[config.mk]
export PLATFORM = asap7
export DESIGN_NAME = m6809_word_xfer
export DESIGN_NICKNAME = d
export VERILOG_FILES = /design/src/rtl/m6809_pkg.sv /design/src/rtl/m6809_word_xfer.sv
export SDC_FILE = /design/constraint.sdc
export NUM_CORES = 1
export LEC_CHECK = 0
export ABC_CLOCK_PERIOD_IN_PS = 269
export BUFFER_PORTS_ARGS = -buffer_cell BUFx2_ASAP7_75t_R
export CAP_MARGIN = 20
export CELL_PAD_IN_SITES_DETAIL_PLACEMENT = 2
export CELL_PAD_IN_SITES_GLOBAL_PLACEMENT = 2
export CORE_MARGIN = 1
export CORE_UTILIZATION = 30
export CORNER = TC
export CTS_CLUSTER_SIZE = 8
export DETAILED_ROUTE_END_ITERATION = 7
export GPL_ROUTABILITY_DRIVEN = 0
export PLACE_DENSITY = 0.75
export SETUP_SLACK_MARGIN = 2.0
export SYNTH_ARGS = -nofsm -noshare
export SYNTH_HDL_FRONTEND = slang
export SYNTH_SLANG_ARGS = --single-unit
[constraint.sdc]
# times in ps, capacitances in fF
create_clock -name clk -period 269 [get_ports clk]
set_clock_uncertainty 5 [all_clocks]
set_input_delay 40.35 -clock clk [delete_from_list [all_inputs] [get_ports clk]]
set_output_delay 40.35 -clock clk [all_outputs]
set_load 10 [all_outputs]
[src/rtl/m6809_pkg.sv]
// Shared types for the 6809-style word transfer engine: FSM states and bus R/W levels.
package m6809_pkg;

  typedef enum logic [1:0] {
    IDLE = 2'd0,
    HI   = 2'd1,
    LO   = 2'd2,
    DONE = 2'd3
  } state_t;

  localparam logic BUS_READ  = 1'b1;
  localparam logic BUS_WRITE = 1'b0;

endpackage

[src/rtl/m6809_word_xfer.sv]
// Splits a 16-bit load/store into two big-endian byte cycles on an 8-bit 6809-style bus.
// Optional macro M6809_BUS_READY_EN lets bus_ready stretch byte cycles; otherwise it is ignored.
module m6809_word_xfer
  import m6809_pkg::*;
#(
  parameter int ADDR_W = 16
) (
  input  logic              clk,
  input  logic              reset,
  input  logic              start,
  input  logic              wr,
  input  logic [ADDR_W-1:0] addr,
  input  logic [15:0]       wdata,
  output logic              busy,
  output logic              done,
  output logic [15:0]       rdata,
  output logic              n_out,
  output logic              z_out,
  output logic [ADDR_W-1:0] bus_addr,
  output logic              bus_rw,
  output logic              bus_vma,
  output logic [7:0]        bus_dout,
  input  logic [7:0]        bus_din,
  input  logic              bus_ready
);

  state_t            state, state_nxt;
  logic              wr_q;
  logic [ADDR_W-1:0] base_q;
  logic [15:0]       wdata_q;
  logic [7:0]        hi_q;
  logic              rdy;
  logic [15:0]       load_word;

`ifdef M6809_BUS_READY_EN
  assign rdy = bus_ready;
`else
  logic unused_bus_ready;
  assign unused_bus_ready = bus_ready;
  assign rdy = 1'b1;
`endif

  assign load_word = {hi_q, bus_din};

  always_ff @(posedge clk) begin
    if (reset) begin
      state   <= IDLE;
      wr_q    <= 1'b0;
      base_q  <= '0;
      wdata_q <= '0;
      hi_q    <= '0;
      rdata   <= '0;
      n_out   <= 1'b0;
      z_out   <= 1'b1;
    end else begin
      state <= state_nxt;
      case (state)
        IDLE: if (start) begin
          wr_q    <= wr;
          base_q  <= addr;
          wdata_q <= wdata;
        end
        HI: if (rdy && !wr_q) hi_q <= bus_din;
        // Result flags land on the LO->DONE edge so they are valid alongside done.
        LO: if (rdy) begin
          if (wr_q) begin
            n_out <= wdata_q[15];
            z_out <= (wdata_q == 16'h0000);
          end else begin
            rdata <= load_word;
            n_out <= load_word[15];
            z_out <= (load_word == 16'h0000);
          end
        end
        default: ;
      endcase
    end
  end

  always_comb begin
    state_nxt = state;
    busy      = 1'b0;
    done      = 1'b0;
    bus_vma   = 1'b0;
    bus_rw    = BUS_READ;
    bus_dout  = 8'h00;
    bus_addr  = '0;
    case (state)
      IDLE: if (start) state_nxt = HI;
      HI: begin
        busy     = 1'b1;
        bus_vma  = 1'b1;
        bus_addr = base_q;
        bus_rw   = wr_q ? BUS_WRITE : BUS_READ;
        bus_dout = wr_q ? wdata_q[15:8] : 8'h00;
        if (rdy) state_nxt = LO;
      end
      LO: begin
        busy     = 1'b1;
        bus_vma  = 1'b1;
        bus_addr = base_q + {{(ADDR_W-1){1'b0}}, 1'b1};
        bus_rw   = wr_q ? BUS_WRITE : BUS_READ;
        bus_dout = wr_q ? wdata_q[7:0] : 8'h00;
        if (rdy) state_nxt = DONE;
      end
      DONE: begin
        done      = 1'b1;
        state_nxt = IDLE;
      end
      default: state_nxt = IDLE;
    endcase
  end

endmodule
[asap7_excerpts/config.mk]
# From asap7/config.mk (excerpt)
# The design's config.mk overrides what is set with ?=.
export DONT_USE_CELLS          = *x1p*_ASAP7* *xp*_ASAP7*
export DONT_USE_CELLS          += SDF* ICG*
export MIN_ROUTING_LAYER       ?= M2
export MIN_CLK_ROUTING_LAYER   ?= M4
export MAX_ROUTING_LAYER       ?= M7
[asap7_excerpts/tech.lef]
# From asap7/lef/asap7_tech_1x_201209.lef (excerpt)
LAYER M2
  TYPE ROUTING ;
  DIRECTION HORIZONTAL ;
  WIDTH 0.018 ;
  PITCH 0.045 0.036 ;
END M2
LAYER M3
  TYPE ROUTING ;
  DIRECTION VERTICAL ;
  PITCH 0.036 ;
  WIDTH 0.018 ;
END M3
LAYER M4
  TYPE ROUTING ;
  DIRECTION HORIZONTAL ;
  PITCH 0.048 ;
  WIDTH 0.024 ;
END M4
LAYER M5
  TYPE ROUTING ;
  DIRECTION VERTICAL ;
  PITCH 0.048 ;
  WIDTH 0.024 ;
END M5
LAYER M6
  TYPE ROUTING ;
  DIRECTION HORIZONTAL ;
  PITCH 0.064 ;
  WIDTH 0.032 ;
END M6
LAYER M7
  TYPE ROUTING ;
  DIRECTION VERTICAL ;
  PITCH 0.064 ;
  WIDTH 0.032 ;
  TYPE ROUTING ;
  DIRECTION VERTICAL ;
END M7
# From asap7/lef/asap7sc7p5t_28_R_1x_220121a.lef (excerpt)
SITE asap7sc7p5t
  CLASS CORE ;
  SIZE 0.054 BY 0.270 ;
END asap7sc7p5t
[asap7_excerpts/setRC.tcl]
# From asap7/setRC.tcl (excerpt)
# kohm/um and fF/um, for estimates until the routed wires are extracted.
set_layer_rc -layer M2 -resistance 4.62311E-02 -capacitance 1.84542E-01
set_layer_rc -layer M3 -resistance 3.63251E-02 -capacitance 1.53955E-01
set_layer_rc -layer M4 -resistance 2.03083E-02 -capacitance 1.89434E-01
set_layer_rc -layer M5 -resistance 1.93005E-02 -capacitance 1.71593E-01
set_layer_rc -layer M6 -resistance 1.18619E-02 -capacitance 1.76146E-01
set_layer_rc -layer M7 -resistance 1.25311E-02 -capacitance 1.47030E-01
set_wire_rc -signal -resistance 3.23151E-02 -capacitance 1.73323E-01
set_wire_rc -clock -resistance 5.13971E-02 -capacitance 1.44549E-01
[asap7_excerpts/cells.lib]
/* An excerpt, not the whole library; the values are those that the flow read. Cells: for some kinds
   of gate, the type with the most instances after synthesis (run 1). It also covers part of the
   worst setup path after synthesis (run 1). Delay tables are given for some arcs of that path, cut
   to the rows and columns near its slews and loads. Units and nominal conditions, the same in each
   file, are given once. Other cells, attributes and tables are omitted. */
/* asap7/lib/NLDM/asap7sc7p5t_INVBUF_RVT_TT_nldm_220122.lib.gz */
library (asap7sc7p5t_INVBUF_RVT_TT_nldm_211120) {
  delay_model : table_lookup;
  capacitive_load_unit (1,ff);
  leakage_power_unit : "1pW";
  time_unit : "1ps";
  voltage_unit : "1V";
  nom_temperature : 25;
  nom_voltage : 0.7;
  operating_conditions (PVT_0P7V_25C) {
    process : 1;
    temperature : 25;
    voltage : 0.7;
  }
  lu_table_template (delay_template_7x7_x1) {
    variable_1 : input_net_transition;
    variable_2 : total_output_net_capacitance;
  }
  cell (BUFx2_ASAP7_75t_R) {
    area : 0.0729;
    pin (Y) {
      direction : output;
      function : "A";
      timing () {
        related_pin : "A";
        timing_sense : positive_unate;
        timing_type : combinational;
        cell_rise (delay_template_7x7_x1) {
          index_1 ("10, 20, 40");
          index_2 ("11.52, 23.04");
          values ( \
            "39.8884, 62.7182", \
            "43.0399, 65.9169", \
            "48.6769, 71.4952" \
          );
        }
      }
    }
    pin (A) {
      direction : input;
      capacitance : 0.534279;
    }
  }
  cell (BUFx3_ASAP7_75t_R) {
    area : 0.08748;
    pin (Y) {
      direction : output;
      function : "A";
      timing () {
        related_pin : "A";
        timing_sense : positive_unate;
        timing_type : combinational;
        cell_rise (delay_template_7x7_x1) {
          index_1 ("10, 20, 40, 80");
          index_2 ("5.76, 11.52");
          values ( \
            "23.7218, 31.6066", \
            "26.961, 34.7612", \
            "32.3295, 40.228", \
            "39.5581, 47.4627" \
          );
        }
      }
    }
    pin (A) {
      direction : input;
      capacitance : 0.62959;
    }
  }
  cell (INVx1_ASAP7_75t_R) {
    area : 0.04374;
    pin (Y) {
      direction : output;
      function : "!A";
      timing () {
        related_pin : "A";
        timing_sense : negative_unate;
        timing_type : combinational;
        cell_rise (delay_template_7x7_x1) {
          index_1 ("20, 40, 80");
          index_2 ("1.44, 2.88, 5.76");
          values ( \
            "15.2686, 21.1646, 32.4575", \
            "20.6986, 28.2361, 39.9619", \
            "28.1233, 38.7407, 54.3196" \
          );
        }
      }
    }
    pin (A) {
      direction : input;
      capacitance : 0.619928;
    }
  }
}
/* asap7/lib/NLDM/asap7sc7p5t_OA_RVT_TT_nldm_211120.lib.gz */
library (asap7sc7p5t_OA_RVT_TT_nldm_211120) {
  cell (OA211x2_ASAP7_75t_R) {
    area : 0.11664;
    leakage_power () {
      value : 158.446;
    }
    pin (Y) {
      direction : output;
      function : "(A1 * B * C) + (A2 * B * C)";
    }
    pin (A1) {
      direction : input;
      capacitance : 0.488092;
    }
    pin (A2) {
      direction : input;
      capacitance : 0.516908;
    }
    pin (B) {
      direction : input;
      capacitance : 0.393812;
    }
    pin (C) {
      direction : input;
      capacitance : 0.404454;
    }
  }
}
/* asap7/lib/NLDM/asap7sc7p5t_SEQ_RVT_TT_nldm_220123.lib */
library (asap7sc7p5t_SEQ_RVT_TT_nldm_220123) {
  lu_table_template (delay_template_7x7) {
    variable_1 : input_net_transition;
    variable_2 : total_output_net_capacitance;
  }
  cell (DFFHQNx1_ASAP7_75t_R) {
    area : 0.2916;
    leakage_power () {
      value : 229.737;
    }
    pin (QN) {
      direction : output;
      function : "IQN";
      timing () {
        related_pin : "CLK";
        timing_sense : non_unate;
        timing_type : rising_edge;
        cell_fall (delay_template_7x7) {
          index_1 ("5, 10");
          index_2 ("2.88, 5.76, 11.52");
          values ( \
            "58.9449, 71.3712, 92.0028", \
            "60.6831, 73.1098, 93.7363" \
          );
        }
      }
    }
    pin (CLK) {
      direction : input;
      capacitance : 0.474736;
    }
    pin (D) {
      direction : input;
      capacitance : 0.558822;
    }
    ff (IQN,IQNN) {
      clocked_on : "CLK";
      next_state : "!D";
    }
  }
}
/* asap7/lib/NLDM/asap7sc7p5t_SIMPLE_RVT_TT_nldm_211120.lib.gz */
library (asap7sc7p5t_SIMPLE_RVT_TT_nldm_211120) {
  lu_table_template (delay_template_7x7_x1) {
    variable_1 : input_net_transition;
    variable_2 : total_output_net_capacitance;
  }
  cell (AND3x1_ASAP7_75t_R) {
    area : 0.08748;
    pin (Y) {
      direction : output;
      function : "(A * B * C)";
      timing () {
        related_pin : "A";
        timing_sense : positive_unate;
        timing_type : combinational;
        cell_rise (delay_template_7x7_x1) {
          index_1 ("40, 80");
          index_2 ("5.76, 11.52");
          values ( \
            "53.1461, 75.9972", \
            "60.032, 83.1851" \
          );
        }
      }
    }
    pin (A) {
      direction : input;
      capacitance : 0.589755;
    }
    pin (B) {
      direction : input;
      capacitance : 0.553015;
    }
    pin (C) {
      direction : input;
      capacitance : 0.55229;
    }
  }
  cell (NAND2x1_ASAP7_75t_R) {
    area : 0.08748;
    leakage_power () {
      value : 91.2355;
    }
    pin (Y) {
      direction : output;
      function : "(!A) + (!B)";
      timing () {
        related_pin : "A";
        timing_sense : negative_unate;
        timing_type : combinational;
        cell_rise (delay_template_7x7_x1) {
          index_1 ("10, 20, 40");
          index_2 ("0.72, 1.44");
          values ( \
            "12.0925, 15.154", \
            "15.7507, 18.7545", \
            "21.3315, 25.3203" \
          );
        }
        cell_fall (delay_template_7x7_x1) {
          index_1 ("20, 40");
          index_2 ("0.72, 1.44, 2.88, 5.76");
          values ( \
            "10.6367, 13.1409, 17.5877, 25.8649", \
            "13.2224, 16.3091, 21.5071, 30.6774" \
          );
        }
      }
    }
    pin (A) {
      direction : input;
      capacitance : 0.990183;
    }
    pin (B) {
      direction : input;
      capacitance : 0.990331;
    }
  }
}
== Use of the excerpt's cells after synthesis (run 1) ==
Instances and area
  NAND2x1: count 62, total area 5.424 sq um
  DFFHQNx1: count 61, total area 17.788 sq um
  OA211x2: count 60, total area 6.998 sq um
  INVx1: count 35, total area 1.531 sq um
  BUFx2: count 25, total area 1.822 sq um
  AND3x1: count 5, total area 0.437 sq um
  BUFx3: count 3, total area 0.262 sq um
  types not in the excerpt (19): count 93, total area 9.987 sq um
  total: count 344, total area 44.250 sq um

== Cell delays on the worst setup path before layout (run 1) ==
OpenSTA, ideal clock, no wires.
Start of the path
  kind: register to output
  clock arrival at the launching flip-flop: 0.0 ps
Arcs
  DFFHQNx1: pins CLK->QN, edges rise->fall, input slew 0.0 ps, load 4.55 fF, cell delay 64.4 ps
  INVx1: pins A->Y, edges fall->rise, input slew 45.5 ps, load 1.81 fF, cell delay 23.8 ps
  BUFx3: pins A->Y, edges rise->rise, input slew 27.5 ps, load 6.31 fF, cell delay 29.7 ps
  NAND2x1: pins A->Y, edges rise->fall, input slew 22.9 ps, load 2.50 fF, cell delay 17.0 ps
  NAND2x1: pins A->Y, edges fall->rise, input slew 27.4 ps, load 0.94 fF, cell delay 18.8 ps
  BUFx2: pins A->Y, edges rise->rise, input slew 21.4 ps, load 15.32 fF, cell delay 51.0 ps
  AND3x1: pins A->Y, edges rise->rise, input slew 70.3 ps, load 10.00 fF, cell delay 75.4 ps
End of the path
  data arrival time: 280.0 ps
  required time: 223.6 ps
  path slack: -56.4 ps

==> results of run 1 <==
worst max-delay path by stage:
stage / startpoint / to / slack, ps
after floorplan: base_q[3] / bus_addr[15] / -37
after global placement: base_q[3] / bus_addr[14] / -46
after detailed placement: base_q[3] / bus_addr[14] / -49
after CTS: base_q[7] / bus_addr[14] / -100
after global routing: base_q[7] / bus_addr[14] / -109
final: base_q[7] / bus_addr[14] / -98
per-layer routing:
| layer | vias to the layer above | part of all wire, % | track usage (%) |
|---|---|---|---|
| M7 | - | 0 | 0 |
| M6 | 0 | 0 | 0 |
| M5 | 0 | 5.7 | 3.26 |
| M4 | 61 | 5.8 | 2.44 |
| M3 | 126 | 48 | 14.5 |
| M2 | 1952 | 40 | 16.0 |
| M1 | 1450 | - | - |
timing repair:
action                                  4_1_cts  5_1_grt
gates cloned                                  2        0
hold buffers                                  0        1
endpoints found under the setup margin       27       28
hold endpoints to repair                      0        1
setup buffers                                16        6
gates resized for setup                     113       15
pin swaps                                    17       12
worst max-delay path, stage by stage, from the launching register on:
cell	delay [ps]
DFFHQNx1	56
OR5x1	65
OR5x1	58
XOR2x2	41
AND2x4	20
BUFx12f	19
through the flow:
| stage | total power [mW] | hold WS, ps |
|---|---|---|
| detailed placement | 0.556 | 67.6 |
| floorplan | 0.503 | 48.7 |
| CTS | 0.787 | 2.31 |
| global placement | 0.554 | 67.0 |
| global route | 0.813 | -0.106 |
| finish | 0.788 | 4.43 |
power groups by stage:
stage / clock network [mW] / registers (mW) / logic [mW]
after floorplan: 0 / 0.335 / 0.168
after global placement: 0 / 0.333 / 0.221
after detailed placement: 0 / 0.333 / 0.223
after CTS: 0.205 / 0.323 / 0.258
after global routing: 0.215 / 0.324 / 0.274
final: 0.202 / 0.323 / 0.263
layout by cell type (no fill, tap or decap), drive strengths merged:
| cell type | synthesis | routed |
|---|---|---|
| OA31 | 1 | 1 |
| DFFHQN | 61 | 61 |
| OR2 | 3 | 3 |
| NOR3 | 1 | 1 |
| NOR2 | 9 | 9 |
| NAND2 | 62 | 62 |
| INV | 35 | 35 |
| AND4 | 3 | 3 |
| OAI21 | 6 | 6 |
| AND2 | 17 | 17 |
| AND3 | 5 | 5 |
| OA211 | 60 | 60 |
| OAI22 | 9 | 9 |
| AND5 | 4 | 4 |
| AO32 | 1 | 1 |
| BUF | 29 | 163 |
| OR5 | 4 | 4 |
| XNOR2 | 2 | 2 |
| AO21 | 6 | 6 |
| XOR2 | 3 | 3 |
| OR3 | 10 | 10 |
| OR4 | 5 | 5 |
| OA21 | 8 | 8 |
sequential cells by signal (all words and copies together) (netlist names):
register	count
wdata_q	16
rdata	16
z_out	1
base_q	16
state	2
wr_q	1
n_out	1
hi_q	8
kinds of logic (layout without fill, tap and decap cells):
family          after synthesis  count (layout)
simple gates                123             123
xor+xnor                      5               5
buf+inv                      64             198
flops                        61              61
compound gates               91              91
area by class of cell:
cell class | instances | area (um2)
tap | 88 | 2.57
timing repair buffer | 149 | 16.8
multi-input combinational | 219 | 24.2
sequential | 61 | 17.8
inverter | 35 | 1.59
clock buffer | 14 | 1.63
fill | 879 | 79.0
==> impl_metrics.tcl, run 1 <==
set metrics [dict create \
    route.m3.wl_um 571 \
    power.leakage_nw 72.2 \
    initial_core_util_pct 30.8 \
    clk_latency_ps 61 \
    drv_slew 0 \
    rows 44 \
    grt_max_degree 37 \
    clockBufferDepth 2 \
    die_w_um 14.1 \
    cts-root-buf "BUFx4" \
    die_y_um 14.1 \
    clk_pin_slew_ps 20 \
    ir_drop_mv 2.84 \
    final_area_um2 64.7 \
    tightest_slew_ps 65.6 \
    yosys.area.top_type "DFFHQNx1" \
    p_sw_uw 252 \
    endpoint_kind "output pin" \
    postSynthCellCount 344 \
    synth-seq-area-share_pct 40.2 \
    power_frac_clock_pct 25.6 \
    timing.fmax_mhz 2720 \
    regToRegStartpoint "state[0]" \
    n_antenna_cell 0 \
    synth_area_leaders "DFFHQNx1, OA211x2, NAND2x1, BUFx2, INVx1" \
    seqPwrFrac_pct 40.9 \
    relSlewSlack_pct 79.5 \
    synth_xor_area_share_pct 1.81 \
    utilization_pct 45.0 \
    overflow 0 \
    syn-cell-area_um2 44.3 \
    fin_tns_setup_ps -1574 \
    drc 0 \
    period_minus_slack_ps 367 \
    finalHoldViolCount 0 \
    grt_first_pass_wirelength_um 1840 \
    first_pass_iters 3 \
    grt.total_usage_pct 7.39 \
    yosysMostFrequentCell "NAND2x1" \
    dpl_cell_area_um2 55.8 \
    ys.flop_type "DFFHQNx1" \
    avgSynthCellArea_um2 0.129 \
    hpwl_um 837 \
    ys_ff_latch 61 \
    synth-adder-area-share_pct 0 \
    yosysUniqueCellTypes 26 \
    cts.sinks 61 \
    synth_compound_area_share_pct 24.2 \
    r2r_slack_ps -5 \
    wl_per_cell_um 2.11 \
    setup_viol 35 \
    yosysWarnings 1 \
    numCtsBuffers 9 \
    synth_fp_nets 389 \
    period_share_pct 137 \
    fin_cells 566 \
    dp_cells 529 \
    routedLengthm2_um 482 \
    routed_via_density 6.34 \
    status "finished with violations" \
    dp_slack_ps -49.4 \
    max-cap-violations 0 \
    crit_fanout 6 \
    finalNetCount 520 \
    arrival_ps 322 \
    port_buffers 89 \
    ff2ff_path_depth 8 \
    hold_depth 2 \
    synth-simple-area-share_pct 25.3 \
    cts_tree "done" \
    holdPathEnd "state[0]" \
    violations "negative setup slack" \
    criticalPathCategory "reg2out" \
    async_reset_ff_share_pct 0 \
    drt_wl_total_um 1190 \
    syn2layout_area_growth_pct 46.1 \
    core_area_um2 144 \
    drive_above_1_share_pct 56.7 \
    dieArea_um2 200 \
    p_comb_share_pct 33.4 \
    start_kind "register" \
    ant_nets 0 \
    layout_setup_ws_ps -98.3 \
    swShare_pct 32.0 \
    hp-start "start" \
    io_pins 91 \
    synth_comb_area_leader "simple AND/OR/NAND/NOR gates" \
    htreeDepth 3 \
    yosys-top-cells-count "NAND2x1, DFFHQNx1, OA211x2" \
    worstPathRequired_ps 224 \
    grt_pass1_vias 3672 \
    powerDensity_nw_per_um2 12200 \
    m4_length_um 69 \
    p_int_uw 536 \
    synth_top_area_share_pct 40.2 \
    num_vias 3589 \
    drtIter0Drc 83 \
    hp-class "in2reg" \
    rsz0062_at_grt "true" \
    r2r-end "hi_q[7]" \
]
(Power assumes the default switching activity.)
==> inputs of run 2 (changes only) <==
- SETUP_SLACK_MARGIN: 2.0 -> 50.0
==> run 2 against run 1 <==
  * First-iteration DRC count is 45% lower
  * Design area is 9.4% higher
  * The run still ends with negative setup slack unresolved
  * Clock power is 2% lower
  * Count of clock-buffer cells in the layout is 1 higher
  * Core utilization is 4.2 points higher
  * Sequential cell count stayed put
  * Maximum frequency is 0.92% higher
  * Register-to-register slack worse by 14 ps
  * Critical endpoint is now bus_addr[9]
==> impl_metrics.tcl, run 2 (synthesized netlist as in run 1, its figures left out) <==
set metrics [dict create \
    status "finished with violations" \
    violations "negative setup slack" \
    timing.fmax_mhz 2750 \
    clockBufferDepth 2 \
    cts-root-buf "BUFx4" \
    fill_cells 876 \
    period_minus_slack_ps 364 \
    rsz0062_at_grt "true" \
    n_antenna_cell 0 \
    final_common_cell "OA211x2" \
    p_comb_share_pct 37.8 \
    grt_max_degree 37 \
    finalPower_uw 841 \
    cts.sinks 61 \
    layout_setup_ws_ps -95.0 \
    clk_pin_slew_ps 20 \
    hpwl_um 837 \
    io_pins 91 \
    core_area_um2 144 \
    worstPathRequired_ps 224 \
    max-cap-violations 0 \
    route.m3.wl_um 679 \
    setup_viol 61 \
    drive_above_1_share_pct 66.7 \
    hp-class "in2reg" \
    drv_slew 0 \
    period_share_pct 135 \
    seqPwrFrac_pct 38.7 \
    power.leakage_nw 82.2 \
    ff2ff_path_depth 9 \
    htreeDepth 3 \
    overflow 0 \
    criticalPathCategory "reg2out" \
    relSlewSlack_pct 75.2 \
    top_regs "base_q (16), rdata (16), wdata_q (16)" \
    grt_first_pass_wirelength_um 2090 \
    initial_core_util_pct 30.8 \
    ir_drop_mv 2.49 \
    hold_depth 2 \
    wl_per_cell_um 2.33 \
    drt_wl_total_um 1370 \
    powerDensity_nw_per_um2 11900 \
    ant_nets 0 \
    finalHoldViolCount 0 \
    cts_tree "done" \
    m4_length_um 82 \
    die_y_um 14.1 \
    routedLengthm2_um 556 \
    arrival_ps 319 \
    die_w_um 14.1 \
    clk_latency_ps 62 \
    cp-startpoint "base_q[4]" \
    syn2layout_area_growth_pct 59.9 \
    finalNetCount 540 \
    grt.total_usage_pct 8.48 \
    regToRegStartpoint "state[0]" \
    layout_common_cells "OA211x2, DFFHQNx1, BUFx3, BUFx2, BUFx6f" \
    utilization_pct 49.2 \
    rows 44 \
    dieArea_um2 200 \
    first_pass_iters 3 \
    power_frac_clock_pct 23.6 \
    p_sw_uw 276 \
    tightest_slew_ps 79.3 \
    grt_pass1_vias 3911 \
    p_int_uw 565 \
    numCtsBuffers 9 \
    hp-start "wdata[0]" \
    routed_via_density 6.56 \
    num_vias 3852 \
    start_kind "register" \
    highest_layer "M5" \
    crit_fanout 4 \
    swShare_pct 32.8 \
    endpoint_kind "output pin" \
    drc 0 \
    port_buffers 89 \
    drtIter0Drc 46 \
]
run 2: changes by cell type in the layout (fill, tap and decap cells not counted), sizes merged:
cell  previous run  this run
BUF            163       184
run 2: worst max-delay path, cell delays in order (launching register included):
cell	delay, ps
DFFHQNx1	56
OR5x1	61
BUFx3	27
OR4x1	41
AND2x2	25
OA21x2	24
BUFx6f	23
run 2: routing by layer:
layer  vias to the layer above  GRT usage [%]
M1                        1491              -
M2                        2138           18.6
M3                         168           17.1
M4                          55           2.72
M5                           0           2.75
M6                           0              0
M7                           -              0
run 2: stage by stage:
step	setup TNS (ps)	setup WS, ps	instances	hold slack, ps	instance area (um2)
after floorplan	-158	-37.1	344	48.7	47.8
after global placement	-277	-46.9	529	68.5	56.8
after detailed placement	-315	-50.2	529	68.8	56.8
after CTS	-1841	-95.8	573	2.59	68.6
after global routing	-2627	-105	587	0.0960	70.8
final	-2028	-95.0	587	3.85	70.8
run 2: layout make-up:
type | instances | area, um2 | share of cell area, %
Tap cell | 88 | 2.57 | 3.63
Sequential cell | 61 | 17.8 | 25.2
Inverter | 35 | 1.60 | 2.27
Multi-Input combinational cell | 219 | 26.5 | 37.4
Timing Repair Buffer | 169 | 20.7 | 29.2
Clock buffer | 15 | 1.62 | 2.29
run 2: final timing paths:
path / end / slack (ps)
worst min-delay path: wdata_q[0] / 4
worst max-delay path: bus_addr[9] / -95
worst min register to register: rdata[9] / 78
worst max register to register: wdata_q[3] / -19
run 2: power by group through the flow:
stage / Combinational, mW / Clock, mW / Sequential [mW]
2_1_floorplan: 0.187 / 0 / 0.337
3_3_place_gp: 0.229 / 0 / 0.334
3_5_place_dp: 0.231 / 0 / 0.335
4_1_cts: 0.302 / 0.200 / 0.326
5_1_grt: 0.328 / 0.209 / 0.327
6_report: 0.318 / 0.198 / 0.325
run 2: what timing repair did:
| action | in CTS | in global routing |
|---|---|---|
| hold endpoints to repair | 0 | 1 |
| gates cloned | 13 | 0 |
| hold buffers | 0 | 1 |
| pin swaps | 28 | 28 |
| resized for setup | 186 | 27 |
| setup buffers | 16 | 13 |
| endpoints found under the setup margin | 85 | 102 |
==> inputs of run 3 (changes only) <==
- RECOVER_POWER: unset -> 25
==> run 3 against run 2 <==
  * The flow still finishes with violations (negative setup slack)
  * Setup slack unchanged
  * Count of clock-buffer cells in the layout unchanged
  * Total power decreased by 0.21%
  * Non-clock buffer count unchanged
  * Sequential cell count did not move
  * First-iteration DRC count grew 8.7%
  * Sequential power barely moved
  * Maximum frequency is the same
  * Via count about the same
  * Critical path type unchanged
  * Largest power group unchanged
==> impl_metrics.tcl, run 3 (synthesized netlist as in run 1, its figures left out) <==
set metrics [dict create \
    r2r_slack_ps -15 \
    endpoint_kind "output pin" \
    seqPwrFrac_pct 38.7 \
    p_sw_uw 276 \
    htreeDepth 3 \
    fin_tns_setup_ps -2036 \
    start_kind "register" \
    setup_viol 61 \
    ant_nets 0 \
    finalNetCount 540 \
    holdPathEnd "wdata_q[0]" \
    initial_core_util_pct 30.8 \
    ff2ff_path_depth 9 \
    m4_length_um 82 \
    clk_pin_slew_ps 20 \
    cp_slowest_cell "OR5x1" \
    timing.fmax_mhz 2750 \
    crit_buf_inv 2 \
    wl_per_cell_um 2.33 \
    route.m3.wl_um 679 \
    violations "negative setup slack" \
    drv_slew 0 \
    finalPower_uw 839 \
    status "finished with violations" \
    hp-start "wdata[0]" \
    crit_fanout 4 \
    cts-root-buf "BUFx4" \
    numCtsBuffers 9 \
    grt_max_degree 37 \
    multi_input_area_um2 26.5 \
    tightest_slew_ps 79.3 \
    finalHoldViolCount 0 \
    layout_setup_ws_ps -95.0 \
    power_frac_clock_pct 23.6 \
    drtIter0Drc 50 \
    hold_depth 2 \
    drc 0 \
    clockBufferDepth 2 \
    swShare_pct 32.8 \
    syn2layout_area_growth_pct 59.4 \
    regToRegStartpoint "state[0]" \
    p_int_uw 564 \
    routedLengthm2_um 556 \
    n_antenna_cell 0 \
    powerDensity_nw_per_um2 11900 \
    worstPathRequired_ps 224 \
    port_buffers 89 \
    utilization_pct 49.1 \
    crit_chain "OR5x1 -> BUFx3 -> OR4x1 -> AND2x2 -> OA21x2 -> BUFx6f" \
    core_area_um2 144 \
    dieArea_um2 200 \
    first_pass_iters 3 \
    drt_wl_total_um 1370 \
    power.leakage_nw 81.5 \
    rows 44 \
    whs_ps 3.79 \
    final_common_cell "OA211x2" \
    routed_via_density 6.56 \
    die_w_um 14.1 \
    clk_latency_ps 62 \
    max-cap-violations 0 \
    fill_cells 884 \
    hpwl_um 837 \
    grt_first_pass_wirelength_um 2090 \
    p_comb_share_pct 37.6 \
    num_vias 3851 \
    seqCellArea_um2 17.8 \
    grt.total_usage_pct 8.48 \
    relSlewSlack_pct 75.2 \
    cts_tree "done" \
    top_regs "base_q (16), rdata (16), wdata_q (16)" \
    overflow 0 \
    period_minus_slack_ps 364 \
    grt_pass1_vias 3911 \
    hp-class "in2reg" \
    arrival_ps 319 \
    cp_slowest_stage_delay_ps 61 \
    io_pins 91 \
    drive_above_1_share_pct 66.7 \
    ir_drop_mv 2.49 \
    cpLargestDelayFamily "simple AND/OR/NAND/NOR gates" \
    period_share_pct 135 \
    dp_slack_ps -50.2 \
    layout_common_cells "OA211x2, DFFHQNx1, BUFx2, BUFx3, BUFx6f" \
    die_y_um 14.1 \
    r2r-end "wdata_q[3]" \
    rsz0062_at_grt "true" \
    criticalPathCategory "reg2out" \
    cts.sinks 61 \
]
-- run 3: cell count changes in the layout (fill, tap and decap cells not counted) --
cell    before  now
BUFx6f      40   38
BUFx3       59   54
BUFx2       47   54
-- run 3: repair_timing --
item / in CTS / in global routing
setup buffers: 16 / 13
gates resized for setup: 186 / 27
setup endpoints to repair: 85 / 102
hold buffers: 0 / 1
gates cloned: 13 / 0
pin swaps: 28 / 28
endpoints found under the hold margin: 0 / 1
-- run 3: worst max-delay path by stage --
stage,start,end,slack (ps),cells past startpoint
finish,base_q[4],bus_addr[9],-95,6
global route,base_q[4],bus_addr[9],-105,6
CTS,base_q[7],bus_addr[9],-96,6
detailed placement,base_q[3],bus_addr[14],-50,5
global placement,base_q[3],bus_addr[14],-47,5
floorplan,base_q[3],bus_addr[15],-37,5
-- run 3: cell type report --
class | count | share of cell area [%]
Timing Repair Buffer | 169 | 29.0
Sequential cell | 61 | 25.3
Clock buffer | 15 | 2.29
Multi-Input combinational cell | 219 | 37.5
Tap cell | 88 | 3.64
Inverter | 35 | 2.27
-- run 3: metrics by stage --
| stage | cell area, um2 | std cells |
|---|---|---|
| floorplan | 47.8 | 344 |
| global placement | 56.8 | 529 |
| detailed placement | 56.8 | 529 |
| CTS | 68.6 | 573 |
| global route | 70.5 | 587 |
| finish | 70.5 | 587 |
-- run 3: power groups by stage --
| stage | combinational (mW) | sequential (mW) | clock [mW] |
|---|---|---|---|
| floorplan | 0.187 | 0.337 | 0 |
| global placement | 0.229 | 0.334 | 0 |
| detailed placement | 0.231 | 0.335 | 0 |
| CTS | 0.302 | 0.326 | 0.200 |
| global route | 0.327 | 0.327 | 0.209 |
| finish | 0.316 | 0.325 | 0.198 |
-- run 3: routing by layer --
| layer | track usage [%] | vias to the layer above | part of all wire (%) |
|---|---|---|---|
| M3 | 17.1 | 168 | 50 |
| M6 | 0 | 0 | 0 |
| M5 | 2.75 | 0 | 3.7 |
| M2 | 18.6 | 2137 | 41 |
| M7 | 0 | - | 0 |
| M1 | - | 1491 | - |
| M4 | 2.72 | 55 | 6.0 |
-- run 3: worst register-to-register path, delay by kind of cell (launching register included) --
| family | cells | stage delay, ps |
|---|---|---|
| flops | 1 | 64 |
| buf+inv | 6 | 119 |
| simple gates | 2 | 57 |
| compound gates | 1 | 29 |
